$ cat src/rtl/pcie_seq_pkg.sv
// Shared definitions for the PCIe link bring-up sequencer: state encoding
// (also driven onto the LEDs) and the default LTSSM code for L0.
package pcie_seq_pkg;

  typedef enum logic [2:0] {
    ST_IDLE     = 3'd0,
    ST_HOLD     = 3'd1,
    ST_WAIT_HIP = 3'd2,
    ST_WAIT_L0  = 3'd3,
    ST_LINK_UP  = 3'd4,
    ST_RETRY    = 3'd5,
    ST_FAULT    = 3'd6
  } seq_state_e;

  localparam logic [4:0] LTSSM_L0_ENC = 5'h0F;
  localparam int         TIMER_W      = 24;

endpackage

$ cat src/rtl/sync2.sv
// Two-flop synchronizer for signals crossing into the clk_u59 domain.
module sync2 #(
  parameter int WIDTH = 1
) (
  input  logic             clk_u59,
  input  logic             rstn,
  input  logic [WIDTH-1:0] d,
  output logic [WIDTH-1:0] q
);

  logic [WIDTH-1:0] meta;

  // NOTE: sequential state uses non-blocking assignments so both stages sample
  // the pre-edge values; blocking here would collapse the chain to one flop.
  always_ff @(posedge clk_u59 or negedge rstn) begin
    if (!rstn) begin
      meta <= '0;
      q    <= '0;
    end else begin
      meta <= d;
      q    <= meta;
    end
  end

endmodule

$ cat src/rtl/pcie_link_sequencer.sv
// PCIe hard-IP bring-up sequencer: holds the HIP in reset after PERST#,
// waits for reset release and L0, retries on timeout and latches FAULT.
module pcie_link_sequencer
  import pcie_seq_pkg::*;
#(
  parameter int         NPOR_HOLD_CYCLES    = 1000,
  parameter int         LINK_TIMEOUT_CYCLES = 10_000_000,
  parameter int         MAX_RETRIES         = 3,
  parameter logic [4:0] LTSSM_L0            = LTSSM_L0_ENC
) (
  input  logic       clk_u59,
  input  logic       rstn,
  input  logic       pcie1_perstn,
  input  logic       hip_reset_status,
  input  logic [4:0] hip_ltssm,
  input  logic       sw_retrain,
  output logic       hip_npor,
  output logic       link_up,
  output logic       fault,
  output logic [1:0] retry_count,
  output logic [7:0] link_drop_count,
  output logic [2:0] seq_state
);

  localparam logic [TIMER_W-1:0] HOLD_LAST    = TIMER_W'(NPOR_HOLD_CYCLES - 1);
  localparam logic [TIMER_W-1:0] TIMEOUT_LAST = TIMER_W'(LINK_TIMEOUT_CYCLES - 1);
  localparam logic [1:0]         LAST_RETRY   = 2'(MAX_RETRIES - 1);

  logic               perst_s;
  logic               hip_rst_s;
  logic [4:0]         ltssm_s;
  logic [4:0]         ltssm_prev;
  logic               ltssm_stable;
  logic [TIMER_W-1:0] timer;
  seq_state_e         state;
  seq_state_e         state_nxt;

  sync2 #(.WIDTH(1)) u_sync_perst (
    .clk_u59 (clk_u59), .rstn (rstn), .d (pcie1_perstn),     .q (perst_s));
  sync2 #(.WIDTH(1)) u_sync_hiprst (
    .clk_u59 (clk_u59), .rstn (rstn), .d (hip_reset_status), .q (hip_rst_s));
  sync2 #(.WIDTH(5)) u_sync_ltssm (
    .clk_u59 (clk_u59), .rstn (rstn), .d (hip_ltssm),        .q (ltssm_s));

  // A multi-bit LTSSM code may be caught mid-transition; only trust it once it
  // has read the same on two consecutive cycles.
  assign ltssm_stable = (ltssm_s == ltssm_prev);

  // NOTE: every always_comb output gets a default before the case so no path
  // leaves it unassigned, which would otherwise infer a latch.
  always_comb begin
    state_nxt = state;
    if (!perst_s) begin
      state_nxt = ST_IDLE;
    end else begin
      case (state)
        ST_IDLE:     state_nxt = ST_HOLD;
        ST_HOLD:     if (timer == HOLD_LAST) state_nxt = ST_WAIT_HIP;
        ST_WAIT_HIP: begin
          if (!hip_rst_s)                 state_nxt = ST_WAIT_L0;
          else if (timer == TIMEOUT_LAST) state_nxt = ST_RETRY;
        end
        ST_WAIT_L0: begin
          if (ltssm_stable && ltssm_s == LTSSM_L0) state_nxt = ST_LINK_UP;
          else if (timer == TIMEOUT_LAST)          state_nxt = ST_RETRY;
        end
        ST_LINK_UP: begin
          if (sw_retrain)                               state_nxt = ST_RETRY;
          else if (ltssm_stable && ltssm_s != LTSSM_L0) state_nxt = ST_WAIT_L0;
        end
        ST_RETRY:    state_nxt = (retry_count == LAST_RETRY) ? ST_FAULT : ST_HOLD;
        ST_FAULT:    state_nxt = ST_FAULT;
        default:     state_nxt = ST_IDLE;
      endcase
    end
  end

  // Outputs are decoded from state_nxt so they change together with the state.
  always_ff @(posedge clk_u59 or negedge rstn) begin
    if (!rstn) begin
      state           <= ST_IDLE;
      seq_state       <= 3'(ST_IDLE);
      hip_npor        <= 1'b0;
      link_up         <= 1'b0;
      fault           <= 1'b0;
      retry_count     <= 2'd0;
      link_drop_count <= 8'd0;
      timer           <= '0;
      ltssm_prev      <= 5'd0;
    end else begin
      state      <= state_nxt;
      seq_state  <= 3'(state_nxt);
      hip_npor   <= state_nxt inside {ST_WAIT_HIP, ST_WAIT_L0, ST_LINK_UP};
      link_up    <= (state_nxt == ST_LINK_UP);
      fault      <= (state_nxt == ST_FAULT);
      ltssm_prev <= ltssm_s;

      // The attempt budget spans HIP release and link training together.
      if (state_nxt != state && !(state == ST_WAIT_HIP && state_nxt == ST_WAIT_L0))
        timer <= '0;
      else if (state inside {ST_HOLD, ST_WAIT_HIP, ST_WAIT_L0})
        timer <= timer + 1'b1;

      if (!perst_s)
        retry_count <= 2'd0;
      else if (state == ST_RETRY && retry_count != 2'd3)
        retry_count <= retry_count + 2'd1;

      if (state == ST_LINK_UP && state_nxt == ST_WAIT_L0 && link_drop_count != 8'hFF)
        link_drop_count <= link_drop_count + 8'd1;
    end
  end

endmodule

$ cat config.mk
export PLATFORM = ihp-sg13g2
export DESIGN_NAME = pcie_link_sequencer
export DESIGN_NICKNAME = d
export VERILOG_FILES = /design/src/rtl/pcie_seq_pkg.sv /design/src/rtl/sync2.sv /design/src/rtl/pcie_link_sequencer.sv
export SDC_FILE = /design/constraint.sdc
export NUM_CORES = 1
export LEC_CHECK = 0
export BUFFER_PORTS_ARGS = -buffer_cell sg13g2_buf_2
export CAP_MARGIN = 10
export CORE_MARGIN = 25
export CORE_UTILIZATION = 30
export CTS_CLUSTER_SIZE = 7
export DETAILED_ROUTE_END_ITERATION = 6
export GPL_TIMING_DRIVEN = 0
export HOLD_SLACK_MARGIN = 0.03
export PLACE_DENSITY = 0.55
export SYNTH_ARGS = -nofsm -noshare
export SYNTH_HDL_FRONTEND = slang
export SYNTH_SLANG_ARGS = --single-unit
$ cat constraint.sdc
create_clock -name clk_u59 -period 1.5 [get_ports clk_u59]
set_input_delay 0.15 -clock clk_u59 [delete_from_list [all_inputs] [get_ports clk_u59]]
set_output_delay 0.15 -clock clk_u59 [all_outputs]
set_load 0.02 [all_outputs]
$ cat ihp-sg13g2_excerpts/config.mk
# Some lines of ihp-sg13g2/config.mk
# The design's config.mk overrides what is set with ?=.
export DONT_USE_CELLS += \
sg13g2_lgcp_1 \
sg13g2_sighold \
sg13g2_slgcp_1 \
sg13g2_dfrbp_2
export CORE_MARGIN ?= 17.5
export PLACE_DENSITY ?= 0.65
export MIN_ROUTING_LAYER    ?= Metal2
export MAX_ROUTING_LAYER    ?= Metal5
$ cat ihp-sg13g2_excerpts/tech.lef
# Some lines of ihp-sg13g2/lef/sg13g2_tech.lef
LAYER Metal2
  TYPE ROUTING ;
  DIRECTION VERTICAL ;
  PITCH 0.48 ;
  WIDTH 0.20 ;
END Metal2
LAYER Metal3
  TYPE ROUTING ;
  DIRECTION HORIZONTAL ;
  PITCH 0.42 ;
  WIDTH 0.20 ;
END Metal3
LAYER Metal4
  TYPE ROUTING ;
  DIRECTION VERTICAL ;
  PITCH 0.48 ;
  WIDTH 0.20 ;
END Metal4
LAYER Metal5
  TYPE ROUTING ;
  DIRECTION HORIZONTAL ;
  PITCH 0.42 ;
  WIDTH 0.20 ;
END Metal5
# Some lines of ihp-sg13g2/lef/sg13g2_stdcell.lef
SITE CoreSite
  CLASS CORE ;
  SIZE 0.48 BY 3.78 ;
END CoreSite
$ cat ihp-sg13g2_excerpts/setRC.tcl
# Some lines of ihp-sg13g2/setRC.tcl
# Resistance in kohm and capacitance in pF, per um of wire. Final timing uses extracted values instead.
set_layer_rc -layer Metal2 -resistance 2.53519E-03 -capacitance 1.69121E-04
set_layer_rc -layer Metal3 -resistance 1.54329E-03 -capacitance 1.82832E-04
set_layer_rc -layer Metal4 -resistance 6.31424E-04 -capacitance 1.66454E-04
set_layer_rc -layer Metal5 -resistance 6.84051E-04 -capacitance 8.57431E-05
set_wire_rc -signal -resistance 2.07259E-03 -capacitance 1.73072E-04
set_wire_rc -clock -resistance 2.48603E-03 -capacitance 1.44812E-04
$ cat ihp-sg13g2_excerpts/cells.lib
/* Excerpt of the cell library that the flow read, with its values unchanged. It holds, for a
   selection of cell families, the type with the most total area after synthesis of run 1. It also
   covers part of the worst setup path after synthesis of run 1. Delay tables are given for some
   arcs of that path, cut to the rows and columns near its slews and loads. Of an arc's conditions,
   only those that set its delay on the path are kept. Other cells, attributes and tables are
   omitted. */
/* ihp-sg13g2/lib/sg13g2_stdcell_typ_1p20V_25C.lib */
library (sg13g2_stdcell_typ_1p20V_25C) {
  delay_model : table_lookup;
  capacitive_load_unit (1,pf);
  leakage_power_unit : "1pW";
  time_unit : "1ns";
  voltage_unit : "1V";
  nom_temperature : 25;
  nom_voltage : 1.2;
  operating_conditions (sg13g2_stdcell_typ_1p20V_25C) {
    process : 1;
    temperature : 25;
    voltage : 1.2;
  }
  lu_table_template (TIMING_DELAY_7x7ds1) {
    variable_1 : input_net_transition;
    variable_2 : total_output_net_capacitance;
  }
  cell (sg13g2_a21o_2) {
    area : 14.5152;
    pin (X) {
      direction : "output";
      function : "((A1*A2)+B1)";
      max_capacitance : 0.6;
      timing () {
        related_pin : "A1";
        timing_sense : positive_unate;
        timing_type : combinational;
        when : "!B1";
        cell_fall (TIMING_DELAY_7x7ds1) {
          index_1 ("0.0186, 0.0966, 0.174");
          index_2 ("0.001, 0.0468, 0.078");
          values ( \
            "0.116168, 0.192407, 0.229488", \
            "0.146876, 0.22352, 0.260912", \
            "0.169711, 0.247857, 0.285371" \
          );
        }
      }
    }
    pin (A1) {
      direction : "input";
      capacitance : 0.00289873;
    }
    pin (A2) {
      direction : "input";
      capacitance : 0.00289238;
    }
    pin (B1) {
      direction : "input";
      capacitance : 0.00274853;
    }
  }
  cell (sg13g2_dfrbpq_1) {
    area : 48.9888;
    cell_leakage_power : 510.516;
    pin (Q) {
      direction : "output";
      function : "IQ";
      max_capacitance : 0.3;
      timing () {
        related_pin : "CLK";
        timing_sense : non_unate;
        timing_type : rising_edge;
        cell_fall (TIMING_DELAY_7x7ds1) {
          index_1 ("0.0186, 0.0966, 0.174");
          index_2 ("0.001, 0.0234");
          values ( \
            "0.154285, 0.209118", \
            "0.191894, 0.246853", \
            "0.217177, 0.272107" \
          );
        }
      }
    }
    pin (CLK) {
      direction : "input";
      capacitance : 0.00276968;
    }
    pin (D) {
      direction : "input";
      capacitance : 0.00141962;
    }
    pin (RESET_B) {
      direction : "input";
      capacitance : 0.00508666;
    }
    ff (IQ,IQN) {
      clear : "RESET_B'";
      clocked_on : "CLK";
      next_state : "D";
    }
  }
  cell (sg13g2_inv_4) {
    area : 10.8864;
    pin (Y) {
      direction : "output";
      function : "!(A)";
      max_capacitance : 1.2;
      timing () {
        related_pin : "A";
        timing_sense : negative_unate;
        timing_type : combinational;
        cell_rise (TIMING_DELAY_7x7ds1) {
          index_1 ("0.0186, 0.0966");
          index_2 ("0.001, 0.0936");
          values ( \
            "0.01671, 0.0844096", \
            "0.031066, 0.126824" \
          );
        }
      }
    }
    pin (A) {
      direction : "input";
      capacitance : 0.0112211;
    }
  }
  cell (sg13g2_nand3b_1) {
    area : 12.7008;
    pin (Y) {
      direction : "output";
      function : "!(!A_N*B*C)";
      max_capacitance : 0.3;
      timing () {
        related_pin : "B";
        timing_sense : negative_unate;
        timing_type : combinational;
        cell_fall (TIMING_DELAY_7x7ds1) {
          index_1 ("0.0186, 0.0966");
          index_2 ("0.001, 0.0234");
          values ( \
            "0.0562315, 0.19242", \
            "0.0810279, 0.225939" \
          );
        }
      }
    }
    pin (A_N) {
      direction : "input";
      capacitance : 0.00222256;
    }
    pin (B) {
      direction : "input";
      capacitance : 0.00297309;
    }
    pin (C) {
      direction : "input";
      capacitance : 0.00298984;
    }
  }
  cell (sg13g2_nor2_1) {
    area : 7.2576;
    cell_leakage_power : 82.9235;
    pin (Y) {
      direction : "output";
      function : "!(A+B)";
      max_capacitance : 0.3;
    }
    pin (A) {
      direction : "input";
      capacitance : 0.00304068;
    }
    pin (B) {
      direction : "input";
      capacitance : 0.00291906;
    }
  }
  cell (sg13g2_xnor2_1) {
    area : 14.5152;
    cell_leakage_power : 194.767;
    pin (Y) {
      direction : "output";
      function : "!(A^B)";
      max_capacitance : 0.3;
    }
    pin (A) {
      direction : "input";
      capacitance : 0.00562179;
    }
    pin (B) {
      direction : "input";
      capacitance : 0.00508831;
    }
  }
}
* Yosys cells after proc, flatten, opt, wreduce, memory -nomap -nowiden
Cells that the tools add are included.
** Cells by class
- $add $sub $neg :: 3
- Multipliers :: 0
- Div/mod/pow operators :: 0
- Magnitude comparators :: 0
- Equal/unequal tests :: 20
- Shift operators :: 0
- Muxes and demuxes :: 13
- Bitwise logic cells :: 0
- Reduce and logical (&&, ||, !) cells :: 12
** Operators with widths (number)
- 24-bit two-way mux :: 2
- 24-bit by 1-bit adder with 24-bit output (second input constant) :: 1
- 24-bit by 10-bit == test with 1-bit output (second input constant) :: 1
- 24-bit == test (second input constant) :: 1
- 3-bit two-way mux :: 8
- 3-bit one-hot mux with 7 select lines :: 1
- 3-bit == test (second input constant) :: 5
- 3-bit by 2-bit == test with 1-bit output (second input constant) :: 4
- 8-bit by 1-bit adder with 8-bit output (second input constant) :: 1
- 8-bit inequality test (second input constant) :: 1
- 1-bit logical AND :: 7
- 3-bit nonzero test :: 2
- 5-bit by 4-bit == test with 1-bit output (second input constant) :: 1
- 5-bit == test :: 1
- 5-bit by 4-bit inequality test with 1-bit output (second input constant) :: 1
- 2-bit two-way mux :: 2
- 2-bit inequality test (second input constant) :: 2
- 3-bit by 1-bit == test with 1-bit output (second input constant) :: 1
- 3-bit logical NOT :: 1
- 3-bit inequality test :: 1
- 2-bit by 1-bit adder with 2-bit output (second input constant) :: 1
- 2-bit == test (second input constant) :: 1
- 2-bit nonzero test :: 1
- 1-bit logical NOT :: 1
** Storage, ports and cells
- Flip-flop bits (word level) :: 59
- Bits in latches :: 0
- Memory bits (writable) :: 0
- Bits in read-only memories :: 0
- Bits of input ports :: 10
- Output and inout bits :: 16
- Logic and storage cells :: 62
- Memories kept :: 0

* Logic depth before layout (Yosys ltp)
Gate-level depths: netlist of run 1.
- Word-level depth :: 11
- Gate-level depth with buffers :: 11
- Mapped depth without buffers :: 10

* By module
A second synthesis of run 1 with hierarchy kept.
** Second synthesis, totals
- Cell total of the unflattened synthesis :: 266
- Area, all modules :: 5094.8 um^2
** Modules (own cells, without submodules)
- pcie_link_sequencer :: instances 1, cells an instance 252, area an instance 4409.0 um^2, seq. area each 2204.5 um^2
- sync2 (u_sync_ltssm) :: instances 1, cells an instance 10, area an instance 489.9 um^2, seq. area each 489.9 um^2
- sync2 (u_sync_hiprst ...) :: instances 2, cells an instance 2, area an instance 98.0 um^2, seq. area each 98.0 um^2

* Worst setup path before layout of run 1
OpenSTA, ideal clock, no wires.
- Path kind :: reg2reg
- Start :: register timer[13]
- End :: register link_drop_count[3]
- Library setup time :: 125 ps
- Arrival time :: 1553 ps
- Required time :: 1375 ps
- Path slack :: -178 ps
- Cell stages (with the launch flop) :: 11
- Buffers on the path :: 0
- Clock period less this slack :: 1678 ps
- Path through :: dfrbpq_1 -> or4_1 -> or3_1 -> nor4_2 -> o21ai_1 -> a21o_2 -> inv_4 -> nand3b_1 -> a21oi_2 -> nand4_1 -> xnor2_1
** On the way
- Cells in the longest elaborated chain, start to end :: 8
- Elaborated cells between the ends (all ways) :: 11
- Those cells by class :: 3 x eq/ne; 6 x mux; 2 x reduce/logical
** Ends and longest elaborated chain
- start: declaration :: line pcie_link_sequencer.sv:34 : logic [TIMER_W-1:0] timer;
- start signal: assignment :: line pcie_link_sequencer.sv:102 : timer <= timer + 1'b1;
- 24-bit == test :: line pcie_link_sequencer.sv:61, pcie_link_sequencer.sv:65
- 3-bit two-way mux :: line pcie_link_sequencer.sv:61, pcie_link_sequencer.sv:65
- 3-bit two-way mux (on tied branches) :: line pcie_link_sequencer.sv:64, pcie_link_sequencer.sv:60
- 3-bit one-hot mux with 7 select lines * :: line pcie_link_sequencer.sv:56 : case (state)
- 3-bit two-way mux * :: line pcie_link_sequencer.sv:53 : if (!perst_s) begin
- named net state_nxt[1] :: line pcie_link_sequencer.sv:36 : seq_state_e state_nxt;
- 3-bit by 2-bit == test with 1-bit output * :: line pcie_link_sequencer.sv:109 : if (state == ST_LINK_UP && state_nxt == ST_WAIT_L0 && link_drop_count != 8'hFF)
- 1-bit logical AND * (2 in a row) :: line pcie_link_sequencer.sv:109
- end signal: assignment :: line pcie_link_sequencer.sv:110 : link_drop_count <= link_drop_count + 8'd1;
- end: declaration :: line pcie_link_sequencer.sv:21 : output logic [7:0] link_drop_count,
Mark *: on every way through the listed nets, which the timed path passes. The rest lies on a longest branch.
A chain may end at the register's enable or synchronous reset.

* Final worst setup path of run 1
- Start :: register timer[13]
- End :: register timer[9]
** On the way
- Cells in the longest elaborated chain, start to end :: 10
- Elaborated cells between the ends (all ways) :: 15
- Those cells by class :: 4 x eq/ne; 7 x mux; 4 x reduce/logical
** Ends and longest elaborated chain
- 24-bit == test :: line pcie_link_sequencer.sv:61, pcie_link_sequencer.sv:65
- 3-bit two-way mux :: line pcie_link_sequencer.sv:61, pcie_link_sequencer.sv:65
- 3-bit two-way mux (on tied branches) :: line pcie_link_sequencer.sv:64, pcie_link_sequencer.sv:60
- 3-bit one-hot mux with 7 select lines * :: line pcie_link_sequencer.sv:56
- 3-bit two-way mux * :: line pcie_link_sequencer.sv:53
- named net state_nxt[1] :: line pcie_link_sequencer.sv:36
- 3-bit by 2-bit == test with 1-bit output :: line pcie_link_sequencer.sv:99 : if (state_nxt != state && !(state == ST_WAIT_HIP && state_nxt == ST_WAIT_L0))
- 1-bit logical AND :: line pcie_link_sequencer.sv:99
- 1-bit logical NOT :: line pcie_link_sequencer.sv:99
- 1-bit logical AND * :: line pcie_link_sequencer.sv:99
- 24-bit two-way mux or 2-bit nonzero test (tied branches)
Marks and branches as above.

* Use of the excerpt's cells after synthesis of run 1
** Cells by type
- dfrbpq_1 :: number 59, total area 2890.3 um^2
- xnor2_1 :: number 23, total area 333.8 um^2
- nor2_1 :: number 37, total area 268.5 um^2
- nand3b_1 :: number 2, total area 25.4 um^2
- a21o_2 :: number 1, total area 14.5 um^2
- inv_4 :: number 1, total area 10.9 um^2
- other types (31) :: number 145, total area 1540.4 um^2
- total :: number 268, total area 5083.9 um^2

* Cell delays on the worst setup path before layout of run 1
OpenSTA, ideal clock, no wires.
** Launch
- Path kind :: reg2reg
- Clock arrival at the launching flip-flop :: 0.0000 ns
** Arcs
- dfrbpq_1 :: timing arc CLK to Q, edge in and out rise to fall, input transition 0.0000 ns, load capacitance 0.0165 pF, arc delay 0.1833 ns
- or4_1 :: timing arc A to X, edge in and out fall to fall, input transition 0.0590 ns, load capacitance 0.0056 pF, arc delay 0.2179 ns
- or3_1 :: timing arc A to X, edge in and out fall to fall, input transition 0.0505 ns, load capacitance 0.0145 pF, arc delay 0.1891 ns
- nor4_2 :: timing arc A to Y, edge in and out fall to rise, input transition 0.0693 ns, load capacitance 0.0096 pF, arc delay 0.1791 ns
- o21ai_1 :: timing arc A2 to Y, edge in and out rise to fall, input transition 0.1442 ns, load capacitance 0.0055 pF, arc delay 0.0936 ns
- a21o_2 :: timing arc A1 to X, edge in and out fall to fall, input transition 0.0620 ns, load capacitance 0.0171 pF, arc delay 0.1602 ns
- inv_4 :: timing arc A to Y, edge in and out fall to rise, input transition 0.0518 ns, load capacitance 0.0128 pF, arc delay 0.0330 ns
- nand3b_1 :: timing arc B to Y, edge in and out rise to fall, input transition 0.0266 ns, load capacitance 0.0077 pF, arc delay 0.0998 ns
- a21oi_2 :: timing arc B1 to Y, edge in and out fall to rise, input transition 0.0911 ns, load capacitance 0.0238 pF, arc delay 0.1369 ns
- nand4_1 :: timing arc D to Y, edge in and out rise to fall, input transition 0.1305 ns, load capacitance 0.0051 pF, arc delay 0.1499 ns
- xnor2_1 :: timing arc B to Y, edge in and out fall to fall, input transition 0.1128 ns, load capacitance 0.0014 pF, arc delay 0.1101 ns
** At the end point
- Arrival time :: 1.5529 ns
- Required time :: 1.3753 ns
- Path slack :: -0.1776 ns

==> key figures, run 1 <==
Die
  • DIE WIDTH: 180 um
  • Initial Utilization: 30.5%
  • Ports: 26
  • Die H: 180 um
  • DIE AREA: 32500 um2
  • Core Rows: 34
  • CORE AREA: 16700 um2
  • Tap Cells: 0

Routing
  • Routed wl Metal4: 144 um
  • Final ANT Viol Nets: 0
  • Initial drt markers: 148
  • Drt wl/cell: 24.0 um
  • DR vias/cell: 5.86
  • Metal3 wire length: 4.24 mm
  • DRC viols: 0
  • Drt total wl: 9.27 mm
  • 1st-pass router iterations: 4
  • Total number of vias: 2269
  • Metal2 WL: 4.89 mm
  • Top Layer Used: Metal4

Worst hold path
  • Hold endpoint: u_sync_ltssm.q[3]
  • Hold depth: 0
  • Worst hold start: u_sync_ltssm.meta[3]
  • Worst Hold Class: reg -> reg

Pwr
  • PD cells: 544 nW/um2
  • Overall Power: 3.62 mW
  • Peak VDD IR: 2.90 mV
  • Leak Pwr: 663 nW

Clock tree
  • Root Buffer Master: buf_4
  • CTS tree: built
  • H-tree levels: 4
  • Clk slew on worst S/H paths: 0.03 ns
  • Max clock buf depth: 2
  • Worst skew pair latency: 0.33 ns
  • Clock sinks: 59
  • TritonCTS Buffers: 17

Finish
  • Multi-input logic area: 2240 um2
  • Final core occ: 39.9%
  • Final Cell Area: 6650 um2
  • Diodes inserted: 0
  • Area Overhead vs Synth: 30.7%
  • Share of cells above drive strength 1: 29.2%
  • # fillers: 1030
  • Most common cell after layout, fill and taps aside: buf_1
  • Register Area: 2910 um2
  • Final Non-Filler Cells: 387
  • NumNets Final: 394
  • Most frequent cells in the layout: buf_1, dfrbpq_1, buf_2, xnor2_1

Critical path
  • R2r setup slk: -0.38 ns
  • CP startpoint kind: register
  • Worst setup EP type: register
  • CP Launch Point: timer[13]
  • R2R Path Start: timer[13]
  • Req. time, crit path: 1.71 ns
  • Max stage delay on crit path: 0.24 ns
  • Worst R2R Path Depth: 11
  • Worst-path cell chain: or4_1 -> or3_1 -> or3_2 -> a221oi_1 -> a21o_2 -> inv_4 -> a221oi_1 -> buf_4 -> buf_8 -> buf_16 -> nor2_2
  • Most common cell on crit path: a221oi_1
  • Slowest stage cell on the critical path: or4_1
  • Reg2reg end: timer[9]
  • CP max FO: 8
  • Crit path DAT: 2.09 ns
  • CP Class: reg -> reg

Timing
  • Max-fanout violation count: 1
  • Setup WS post-layout: -0.384 ns
  • Setup Skew: 0.00286 ns
  • Hold Fails Final Rpt: 0
  • F_max: 531 MHz
  • Slew @ Worst Pin: 0.405 ns
  • Slew margin rel.: 83.8%
  • Final setup viols: 35
  • RSZ-0062 raised after global routing: yes
  • Hold Slack: 0.192 ns
  • Fin crit share: 126%
  • Fin. max-slew vios: 0
  • Min Tclk post-route: 1.88 ns

Place
  • Placed Area: 5460 um2
  • IO Port Bufs: 25
  • Dpl hpwl: 6.22 mm
  • Routability cong.: 0.474
  • Placed cells: 307

Global routing
  • Vias in the first global route: 2400
  • Total gr overflow: 0
  • Largest net degree at the start of global routing: 17
  • Total track usage: 4.06%
  • Global-route wire length before repair: 15.2 mm
  • Initial antenna violation count: 0

Logic synthesis
  • Synth Instances: 268
  • Syn. warnings: 1
  • Avg Cell Area, Syn: 19.0 um2
  • Syn Nets: 278
  • Area share of the largest cell type after synthesis: 56.9%
  • Unique cell type count in the Yosys netlist: 37
  • Sequential fraction of the synthesis area: 56.9%
  • Synth top area cells: dfrbpq_1, xnor2_1, nor2_1, xor2_1, nand2_1
  • Post-synth top flop: dfrbpq_1
  • Dominant cell type by area after synthesis: dfrbpq_1
  • Seq cells post-synth: 59
  • Mapped Area: 5080 um2

Job
  • Max-cap viol count: 0

Outcome
  • Outcome: complete, but fails checks
  • Failing checks: fanout limit, setup timing
[stage by stage]
stage	TNS (ns)	setup WS, ns
floorplan	-2.15	-0.0868
finish	-11.75	-0.384
global route	-14.82	-0.502
global placement	-11.33	-0.429
CTS	-10.29	-0.339
detailed placement	-15.20	-0.615
[how the worst max path moves through the flow]
stage,depth (start not counted),endpoint,slack (ns)
floorplan,10,timer[6],-0.09
global placement,10,link_drop_count[6],-0.43
detailed placement,13,timer[16],-0.62
CTS,11,timer[20],-0.34
global route,12,link_drop_count[3],-0.50
finish,11,timer[9],-0.38
[Yosys cell counts (7+ instances only)]
library cell and instances:
nand2_1 18, dfrbpq_1 59, xor2_1 12, xnor2_1 23
nand2b_1 7, nor3_1 10, nand3_1 8, nand4_1 10
and2_1 11, nor2_1 37, nor4_1 7, a21oi_1 11
[kinds of logic after synthesis]
logic type,after synthesis,synth area share (%)
AND/OR/NAND/NOR,134,25.0
flip-flops,59,56.9
XOR/XNOR,35,9.99
AO/OA/AOI/OAI,24,4.96
buffers and inverters,14,2.43
multiplexers,2,0.749
[power by group]
group	switching (mW)	internal [mW]
clock	0.448	0.811
combinational	0.0959	0.0948
sequential	0.0149	2.15
[worst max-delay path, delay by kind of cell, from the launching register on]
kind	cells	cell delay, ns
buffers and inverters	4	0.35
DFF	1	0.18
AOI/OAI and AO/OA	3	0.58
and+or+nand+nor	4	0.66
[flip-flops by register name (all words and copies together), names as in the netlist]
name	count
link_up	1
ltssm_prev	5
u_sync_perst.q	1
link_drop_count	8
u_sync_ltssm.meta	5
u_sync_hiprst.meta	1
timer	24
u_sync_perst.meta	1
retry_count	2
hip_npor	1
u_sync_hiprst.q	1
state	3
fault	1
u_sync_ltssm.q	5
[timing repair]
action	in CTS	in global routing
pin swaps	37	8
gates resized for setup	47	8
endpoints found under the hold margin	7	0
setup buffers	48	13
setup endpoints to repair	35	36
hold buffers	7	0
[routing by layer]
layer	GRT usage, %	vias to the layer above
Metal1	-	1213
Metal2	10.1	1015
Metal3	6.54	41
Metal4	0	0
Metal5	0	-
[layout make-up]
class / instances / share of cell area, %
multi-input cells: 195 / 33.7
inverters: 8 / 0.792
plain buffers: 6 / 1.61
flip-flops and latches: 59 / 43.8
repair buffers: 97 / 13.8
clock buffers: 17 / 5.90
clock inverters: 5 / 0.410
Power figures use the tool's default switching activity.
==> run 2, diff against run 1 <==
==> constraint.sdc (replaced) <==
create_clock -name clk_u59 -period 1.5 [get_ports clk_u59]
set_input_delay 0.3 -clock clk_u59 [delete_from_list [all_inputs] [get_ports clk_u59]]
set_output_delay 0.3 -clock clk_u59 [all_outputs]
set_load 0.01 [all_outputs]
==> key figures, run 2 (synthesis results as in run 1) <==
Timing
  • Max-fanout violation count: 1 (unchanged)
  • Fin. max-slew vios: 0 (unchanged)
  • Slew margin rel.: 88.6% (was 83.8%)
  • Setup WS post-layout: -0.374 ns (was -0.384 ns)
  • F_max: 534 MHz (was 531 MHz)
  • Final setup viols: 35 (unchanged)
  • RSZ-0062 raised after global routing: yes (unchanged)
  • Slew @ Worst Pin: 0.286 ns (was 0.405 ns)
  • Min Tclk post-route: 1.87 ns (was 1.88 ns)
  • Hold Slack: 0.0627 ns (was 0.192 ns)
  • Fin crit share: 125% (was 126%)
  • Hold Fails Final Rpt: 0 (unchanged)
  • Setup Skew: 0.00344 ns (was 0.00286 ns)

Critical path
  • CP Class: reg -> reg (unchanged)
  • Max stage delay on crit path: 0.22 ns (was 0.24 ns)
  • Slowest stage cell on the critical path: or4_1 (unchanged)
  • R2r setup slk: -0.37 ns (was -0.38 ns)
  • CP Capture Point: timer[22] (was timer[9])
  • Reg2reg end: timer[22] (was timer[9])
  • Req. time, crit path: 1.71 ns (about the same)
  • Worst setup EP type: register (unchanged)
  • Crit. path cell count: 11 (unchanged)
  • Worst R2R Path Depth: 11 (unchanged)
  • R2R Path Start: timer[21] (was timer[13])
  • Crit path DAT: 2.09 ns (about the same)
  • CP Launch Point: timer[21] (was timer[13])
  • Crit path max-delay family: simple AND/OR/NAND/NOR gates (unchanged)
  • CP max FO: 8 (unchanged)
  • CP startpoint kind: register (unchanged)
  • Worst-path cell chain: or4_1 -> or3_1 -> or3_2 -> a221oi_1 -> a21o_2 -> inv_4 -> a221oi_1 -> buf_4 -> buf_8 -> buf_16 -> nor2_2 (unchanged)
  • Buf/Inv on CP: 4 (unchanged)
  • Most common cell on crit path: a221oi_1 (unchanged)

Finish
  • Final Non-Filler Cells: 381 (was 387)
  • Max reg flops: 24 (unchanged)
  • Top flop regs: timer: 24 flops, link_drop_count: 8 flops (unchanged)
  • NumNets Final: 388 (was 394)
  • # fillers: 1040 (was 1030)
  • Final core occ: 40.0% (was 39.9%)
  • Area Overhead vs Synth: 31.0% (was 30.7%)
  • Most common cell after layout, fill and taps aside: dfrbpq_1 (was buf_1)
  • Top reg by flops: timer (unchanged)
  • Share of cells above drive strength 1: 32.8% (was 29.2%)
  • Diodes inserted: 0 (unchanged)
  • Most frequent cells in the layout: dfrbpq_1, buf_1, buf_2, nor2_2, xnor2_1 (was buf_1, dfrbpq_1, buf_2, xnor2_1)
  • Final Cell Area: 6660 um2 (was 6650 um2)

Die
  • DIE WIDTH: 180 um (unchanged)
  • Die H: 180 um (unchanged)
  • Initial Utilization: 30.5% (unchanged)
  • CORE AREA: 16700 um2 (unchanged)
  • Ports: 26 (unchanged)
  • Tap Cells: 0 (unchanged)
  • DIE AREA: 32500 um2 (unchanged)
  • Core Rows: 34 (unchanged)

Global routing
  • Vias in the first global route: 2266 (was 2400)
  • Total track usage: 3.94% (was 4.06%)
  • Total gr overflow: 0 (unchanged)
  • Global-route wire length before repair: 14.6 mm (was 15.2 mm)
  • Initial antenna violation count: 0 (unchanged)
  • Largest net degree at the start of global routing: 17 (unchanged)

Routing
  • Total number of vias: 2239 (was 2269)
  • DR vias/cell: 5.88 (was 5.86)
  • Metal2 WL: 4.80 mm (was 4.89 mm)
  • Routed wl Metal4: 122 um (was 144 um)
  • Final ANT Viol Nets: 0 (unchanged)
  • Drt total wl: 9.16 mm (was 9.27 mm)
  • DRC viols: 0 (unchanged)
  • 1st-pass router iterations: 4 (unchanged)
  • Metal3 wire length: 4.23 mm (was 4.24 mm)
  • Initial drt markers: 116 (was 148)
  • Drt wl/cell: 24.0 um (about the same)

Place
  • Dpl hpwl: 6.17 mm (was 6.22 mm)
  • Routability cong.: 0.464 (was 0.474)
  • Placed Area: 5460 um2 (about the same)
  • DP Worst Slack: -0.607 ns (was -0.615 ns)
  • Placed cells: 307 (unchanged)
  • IO Port Bufs: 25 (unchanged)

Outcome
  • Failing checks: fanout limit, setup timing (unchanged)
  • Outcome: complete, but fails checks (unchanged)

Clock tree
  • TritonCTS Buffers: 17 (unchanged)
  • Clk slew on worst S/H paths: 0.03 ns (about the same)
  • H-tree levels: 4 (unchanged)
  • CTS tree: built (unchanged)
  • Max clock buf depth: 2 (unchanged)
  • Root Buffer Master: buf_4 (unchanged)
  • Clock sinks: 59 (unchanged)
  • Worst skew pair latency: 0.33 ns (about the same)

Pwr
  • Peak VDD IR: 4.81 mV (was 2.90 mV)
  • Leak Pwr: 663 nW (about the same)
  • PD cells: 547 nW/um2 (was 544 nW/um2)

Worst hold path
  • Worst Hold Class: in -> reg (was reg -> reg)

Job
  • Max-cap viol count: 0 (unchanged)
run 2: cell types whose count changed in the layout (fill, tap and decap cells not counted), sizes merged:
cell         change
buf              -5
dlygate4sd3      -1
run 2: how the worst min path moves through the flow:
stage                               from                   end  slack [ns]  cells after the start
finish                  hip_reset_status    u_sync_hiprst.meta        0.06                      1
global route            hip_reset_status    u_sync_hiprst.meta        0.03                      1
CTS                         hip_ltssm[3]  u_sync_ltssm.meta[3]        0.04                      1
detailed placement  u_sync_ltssm.meta[0]     u_sync_ltssm.q[0]        0.18                      0
global placement    u_sync_ltssm.meta[3]     u_sync_ltssm.q[3]        0.18                      0
floorplan             u_sync_hiprst.meta       u_sync_hiprst.q        0.18                      0
run 2: layout make-up:
type	instances	area (um2)	share of cell area [%]
inverters	8	52.6	0.790
plain buffers	6	107	1.61
multi-input cells	195	2260	34.0
clock inverters	5	27.2	0.408
flip-flops and latches	59	2910	43.7
repair buffers	91	911	13.7
clock buffers	17	392	5.88
run 2: per-stage QoR:
| stage | setup TNS [ns] | total power, mW |
|---|---|---|
| 6_report | -11.23 | 3.65 |
| 5_1_grt | -14.65 | 3.76 |
| 4_1_cts | -10.87 | 3.63 |
| 3_5_place_dp | -15.26 | 2.31 |
| 3_3_place_gp | -11.38 | 2.30 |
| 2_1_floorplan | -2.12 | 2.25 |
run 2: report_power, final:
part	total (mW)	internal, mW	switching, mW
Combinational	0.204	0.105	0.0995
Clock	1.27	0.811	0.463
Sequential	2.17	2.15	0.0154
run 2: layer usage:
metal	part of all wire, %	vias to the layer above	GRT usage (%)
Metal1	-	1198	-
Metal5	0	-	0
Metal4	1.3	0	0.0135
Metal3	46	33	6.32
Metal2	52	1008	9.79
run 2: repair_timing:
action                                  4_1_cts  5_1_grt
pin swaps                                    29       31
setup buffers                                37       20
hold buffers                                  0        6
cloned                                        0        0
resized for setup                            35       32
endpoints found under the setup margin       35       36
hold endpoints to repair                      0        6
run 2: worst register-to-register path: stages, from the launching register on:
cell and delay, ns:
dfrbpq_2 0.19, or4_1 0.22, or3_1 0.21, or3_2 0.20
a221oi_1 0.21, a21o_2 0.20, inv_4 0.04, a221oi_1 0.14
buf_4 0.16, buf_8 0.09, buf_16 0.08, nor2_2 0.03
==> run 3, diff against run 2 <==
--- a/config.mk
+++ b/config.mk
@@ -7,13 +7,13 @@
 export LEC_CHECK = 0
 export BUFFER_PORTS_ARGS = -buffer_cell sg13g2_buf_2
 export CAP_MARGIN = 10
-export CORE_MARGIN = 25
+export CORE_MARGIN = 20
 export CORE_UTILIZATION = 30
 export CTS_CLUSTER_SIZE = 7
 export DETAILED_ROUTE_END_ITERATION = 6
 export GPL_TIMING_DRIVEN = 0
 export HOLD_SLACK_MARGIN = 0.03
-export PLACE_DENSITY = 0.55
+export PLACE_DENSITY = 0.54
 export SYNTH_ARGS = -nofsm -noshare
 export SYNTH_HDL_FRONTEND = slang
 export SYNTH_SLANG_ARGS = --single-unit
==> constraint.sdc (replaced) <==
create_clock -name clk_u59 -period 1.9 [get_ports clk_u59]
set_input_delay 0.38 -clock clk_u59 [delete_from_list [all_inputs] [get_ports clk_u59]]
set_output_delay 0.38 -clock clk_u59 [all_outputs]
set_load 0.01 [all_outputs]
==> key figures, run 3 (synthesis results as in run 1) <==
Finish
  • NumNets Final: 376 (was 388)
  • Most common cell after layout, fill and taps aside: dfrbpq_1 (unchanged)
  • Final Non-Filler Cells: 369 (was 381)
  • Final core occ: 39.3% (was 40.0%)
  • # fillers: 1001 (was 1040)
  • Share of cells above drive strength 1: 26.0% (was 32.8%)
  • Final Cell Area: 6350 um2 (was 6660 um2)
  • Area Overhead vs Synth: 25.0% (was 31.0%)
  • Top flop regs: timer: 24 flops, link_drop_count: 8 flops (unchanged)
  • Max reg flops: 24 (unchanged)
  • Top reg by flops: timer (unchanged)
  • Multi-input logic area: 2150 um2 (was 2260 um2)
  • Diodes inserted: 0 (unchanged)
  • Most frequent cells in the layout: dfrbpq_1, buf_1, buf_2, xnor2_1, nor2_1 (was dfrbpq_1, buf_1, buf_2, nor2_2, xnor2_1)
  • Register Area: 2900 um2 (was 2910 um2)

Clock tree
  • TritonCTS Buffers: 17 (unchanged)
  • Root Buffer Master: buf_4 (unchanged)
  • Hold-fix buffers, CTS: 0 (unchanged)
  • Clock sinks: 59 (unchanged)
  • Clk slew on worst S/H paths: 0.03 ns (about the same)
  • H-tree levels: 4 (unchanged)
  • Worst skew pair latency: 0.33 ns (about the same)
  • CTS tree: built (unchanged)
  • Max clock buf depth: 2 (unchanged)

Pwr
  • Comb power frac: 4.6% (was 5.6%)
  • Switching share of power: 15.3% (was 15.9%)
  • Peak VDD IR: 3.91 mV (was 4.81 mV)
  • Int Power: 2.40 mW (was 3.07 mW)
  • Register share of total power: 60.3% (was 59.4%)
  • Clock Power Share: 35.2% (was 35.0%)
  • PD cells: 446 nW/um2 (was 547 nW/um2)
  • Leak Pwr: 650 nW (was 663 nW)
  • Overall Power: 2.83 mW (was 3.65 mW)
  • Psw: 435 uW (was 578 uW)

Die
  • Die H: 170 um (was 180 um)
  • Initial Utilization: 31.4% (was 30.5%)
  • Core Rows: 33 (was 34)
  • DIE WIDTH: 170 um (was 180 um)
  • DIE AREA: 29000 um2 (was 32500 um2)
  • Ports: 26 (unchanged)
  • CORE AREA: 16200 um2 (was 16700 um2)
  • Tap Cells: 0 (unchanged)

Critical path
  • CP Capture Point: timer[5] (was timer[22])
  • Crit. path cell count: 13 (was 11)
  • Worst-path cell chain: or4_1 -> or3_1 -> buf_1 -> or3_2 -> a221oi_1 -> buf_1 -> a21o_2 -> inv_4 -> a221oi_1 -> buf_2 -> buf_8 -> buf_2 -> nor2_1 (was or4_1 -> or3_1 -> or3_2 -> a221oi_1 -> a21o_2 -> inv_4 -> a221oi_1 -> buf_4 -> buf_8 -> buf_16 -> nor2_2)
  • Worst R2R Path Depth: 13 (was 11)
  • Worst setup EP type: register (unchanged)
  • Max stage delay on crit path: 0.23 ns (was 0.22 ns)
  • Crit path DAT: 2.14 ns (was 2.09 ns)
  • Req. time, crit path: 2.11 ns (was 1.71 ns)
  • Buf/Inv on CP: 6 (was 4)
  • CP Launch Point: timer[14] (was timer[21])
  • CP max FO: 4 (was 8)
  • CP startpoint kind: register (unchanged)
  • Crit path max-delay family: simple AND/OR/NAND/NOR gates (unchanged)
  • Slowest stage cell on the critical path: or4_1 (unchanged)
  • R2R Path Start: timer[14] (was timer[21])
  • Reg2reg end: timer[5] (was timer[22])
  • CP Class: reg -> reg (unchanged)
  • R2r setup slk: -0.03 ns (was -0.37 ns)

Timing
  • Fin crit share: 102% (was 125%)
  • Min Tclk post-route: 1.93 ns (was 1.87 ns)
  • Final setup viols: 19 (was 35)
  • RSZ-0062 raised after global routing: yes (unchanged)
  • Fin. max-slew vios: 0 (unchanged)
  • Hold Fails Final Rpt: 0 (unchanged)
  • Setup WS post-layout: -0.0304 ns (was -0.374 ns)
  • Slew margin rel.: 87.8% (was 88.6%)
  • Slew @ Worst Pin: 0.307 ns (was 0.286 ns)
  • Max-fanout violation count: 1 (unchanged)
  • Setup Skew: 0.00470 ns (was 0.00344 ns)
  • F_max: 518 MHz (was 534 MHz)

Global routing
  • Total gr overflow: 0 (unchanged)
  • Largest net degree at the start of global routing: 17 (unchanged)
  • Global-route wire length before repair: 13.7 mm (was 14.6 mm)
  • Global Route Metal4 Usage: 0.286% (was 0.0135%)
  • Initial antenna violation count: 0 (unchanged)
  • Metal3 usage: 7.29% (was 6.32%)
  • Metal2 Use GR: 9.70% (was 9.79%)
  • GR peak layer: Metal2 (unchanged)
  • Vias in the first global route: 2276 (was 2266)
  • Total track usage: 4.25% (was 3.94%)

Place
  • Placed Area: 5410 um2 (was 5460 um2)
  • Dpl hpwl: 5.98 mm (was 6.17 mm)
  • IO Port Bufs: 25 (unchanged)
  • Routability cong.: 0.500 (was 0.464)
  • DP Worst Slack: -0.187 ns (was -0.607 ns)
  • Placed cells: 306 (was 307)

Routing
  • Final ANT Viol Nets: 0 (unchanged)
  • DR vias/cell: 5.81 (was 5.88)
  • DRC viols: 0 (unchanged)
  • 1st-pass router iterations: 4 (unchanged)
  • Initial drt markers: 70 (was 116)
  • Total number of vias: 2145 (was 2239)
  • Drt total wl: 8.73 mm (was 9.16 mm)
  • Drt wl/cell: 23.7 um (was 24.0 um)

Outcome
  • Outcome: complete, but fails checks (unchanged)
  • Failing checks: fanout limit, setup timing (unchanged)

Job
  • Max-cap viol count: 0 (unchanged)

Worst hold path
  • Worst Hold Class: in -> reg (unchanged)
==> run 3: cell count changes in the layout (fill, tap and decap cells not counted), sizes merged <==
| cell | previous run | this run |
|---|---|---|
| buf | 108 | 102 |
| dlygate4sd3 | 6 | 0 |
==> run 3: layer usage <==
layer	wire (um)	share of wire [%]	vias to the layer above
Metal2	4550	52	944
Metal4	132	1.5	0
Metal5	0	0	-
Metal3	4040	46	25
Metal1	-	-	1176
==> run 3: cell type report <==
type / instances / area share (%)
buffer: 6 / 1.60
clock buffer: 17 / 6.17
clock inverter: 5 / 0.428
inverter: 8 / 0.828
multi-input combinational: 195 / 33.9
sequential: 59 / 45.7
timing repair buffer: 79 / 11.4
==> run 3: stage by stage <==
step                setup TNS [ns]  hold slack, ns
CTS                       -0.00821           0.124
floorplan                        0           0.184
finish                      -0.436           0.141
global placement             -1.41           0.184
detailed placement           -3.27           0.185
global route                 -4.40           0.111
==> run 3: worst min-delay path by stage <==
stage / startpoint / end / slack (ns) / cells past startpoint
after CTS: hip_ltssm[4] / u_sync_ltssm.meta[4] / 0.12 / 1
final: hip_ltssm[4] / u_sync_ltssm.meta[4] / 0.14 / 1
after detailed placement: u_sync_ltssm.meta[3] / u_sync_ltssm.q[3] / 0.18 / 0
after global placement: u_sync_ltssm.meta[2] / u_sync_ltssm.q[2] / 0.18 / 0
after floorplan: u_sync_hiprst.meta / u_sync_hiprst.q / 0.18 / 0
after global routing: hip_ltssm[0] / u_sync_ltssm.meta[0] / 0.11 / 1
==> run 3: power by group through the flow <==
stage | clock (mW) | combinational [mW] | sequential (mW)
6_report | 0.996 | 0.129 | 1.71
5_1_grt | 1.07 | 0.142 | 1.71
4_1_cts | 1.02 | 0.102 | 1.71
3_5_place_dp | 0 | 0.0933 | 1.72
3_3_place_gp | 0 | 0.0854 | 1.72
2_1_floorplan | 0 | 0.0490 | 1.72
==> run 3: what timing repair did <==
item                       CTS  global route
setup buffers               32            15
pin swaps                   12            30
setup endpoints to repair   23            33
resized for setup           13            30
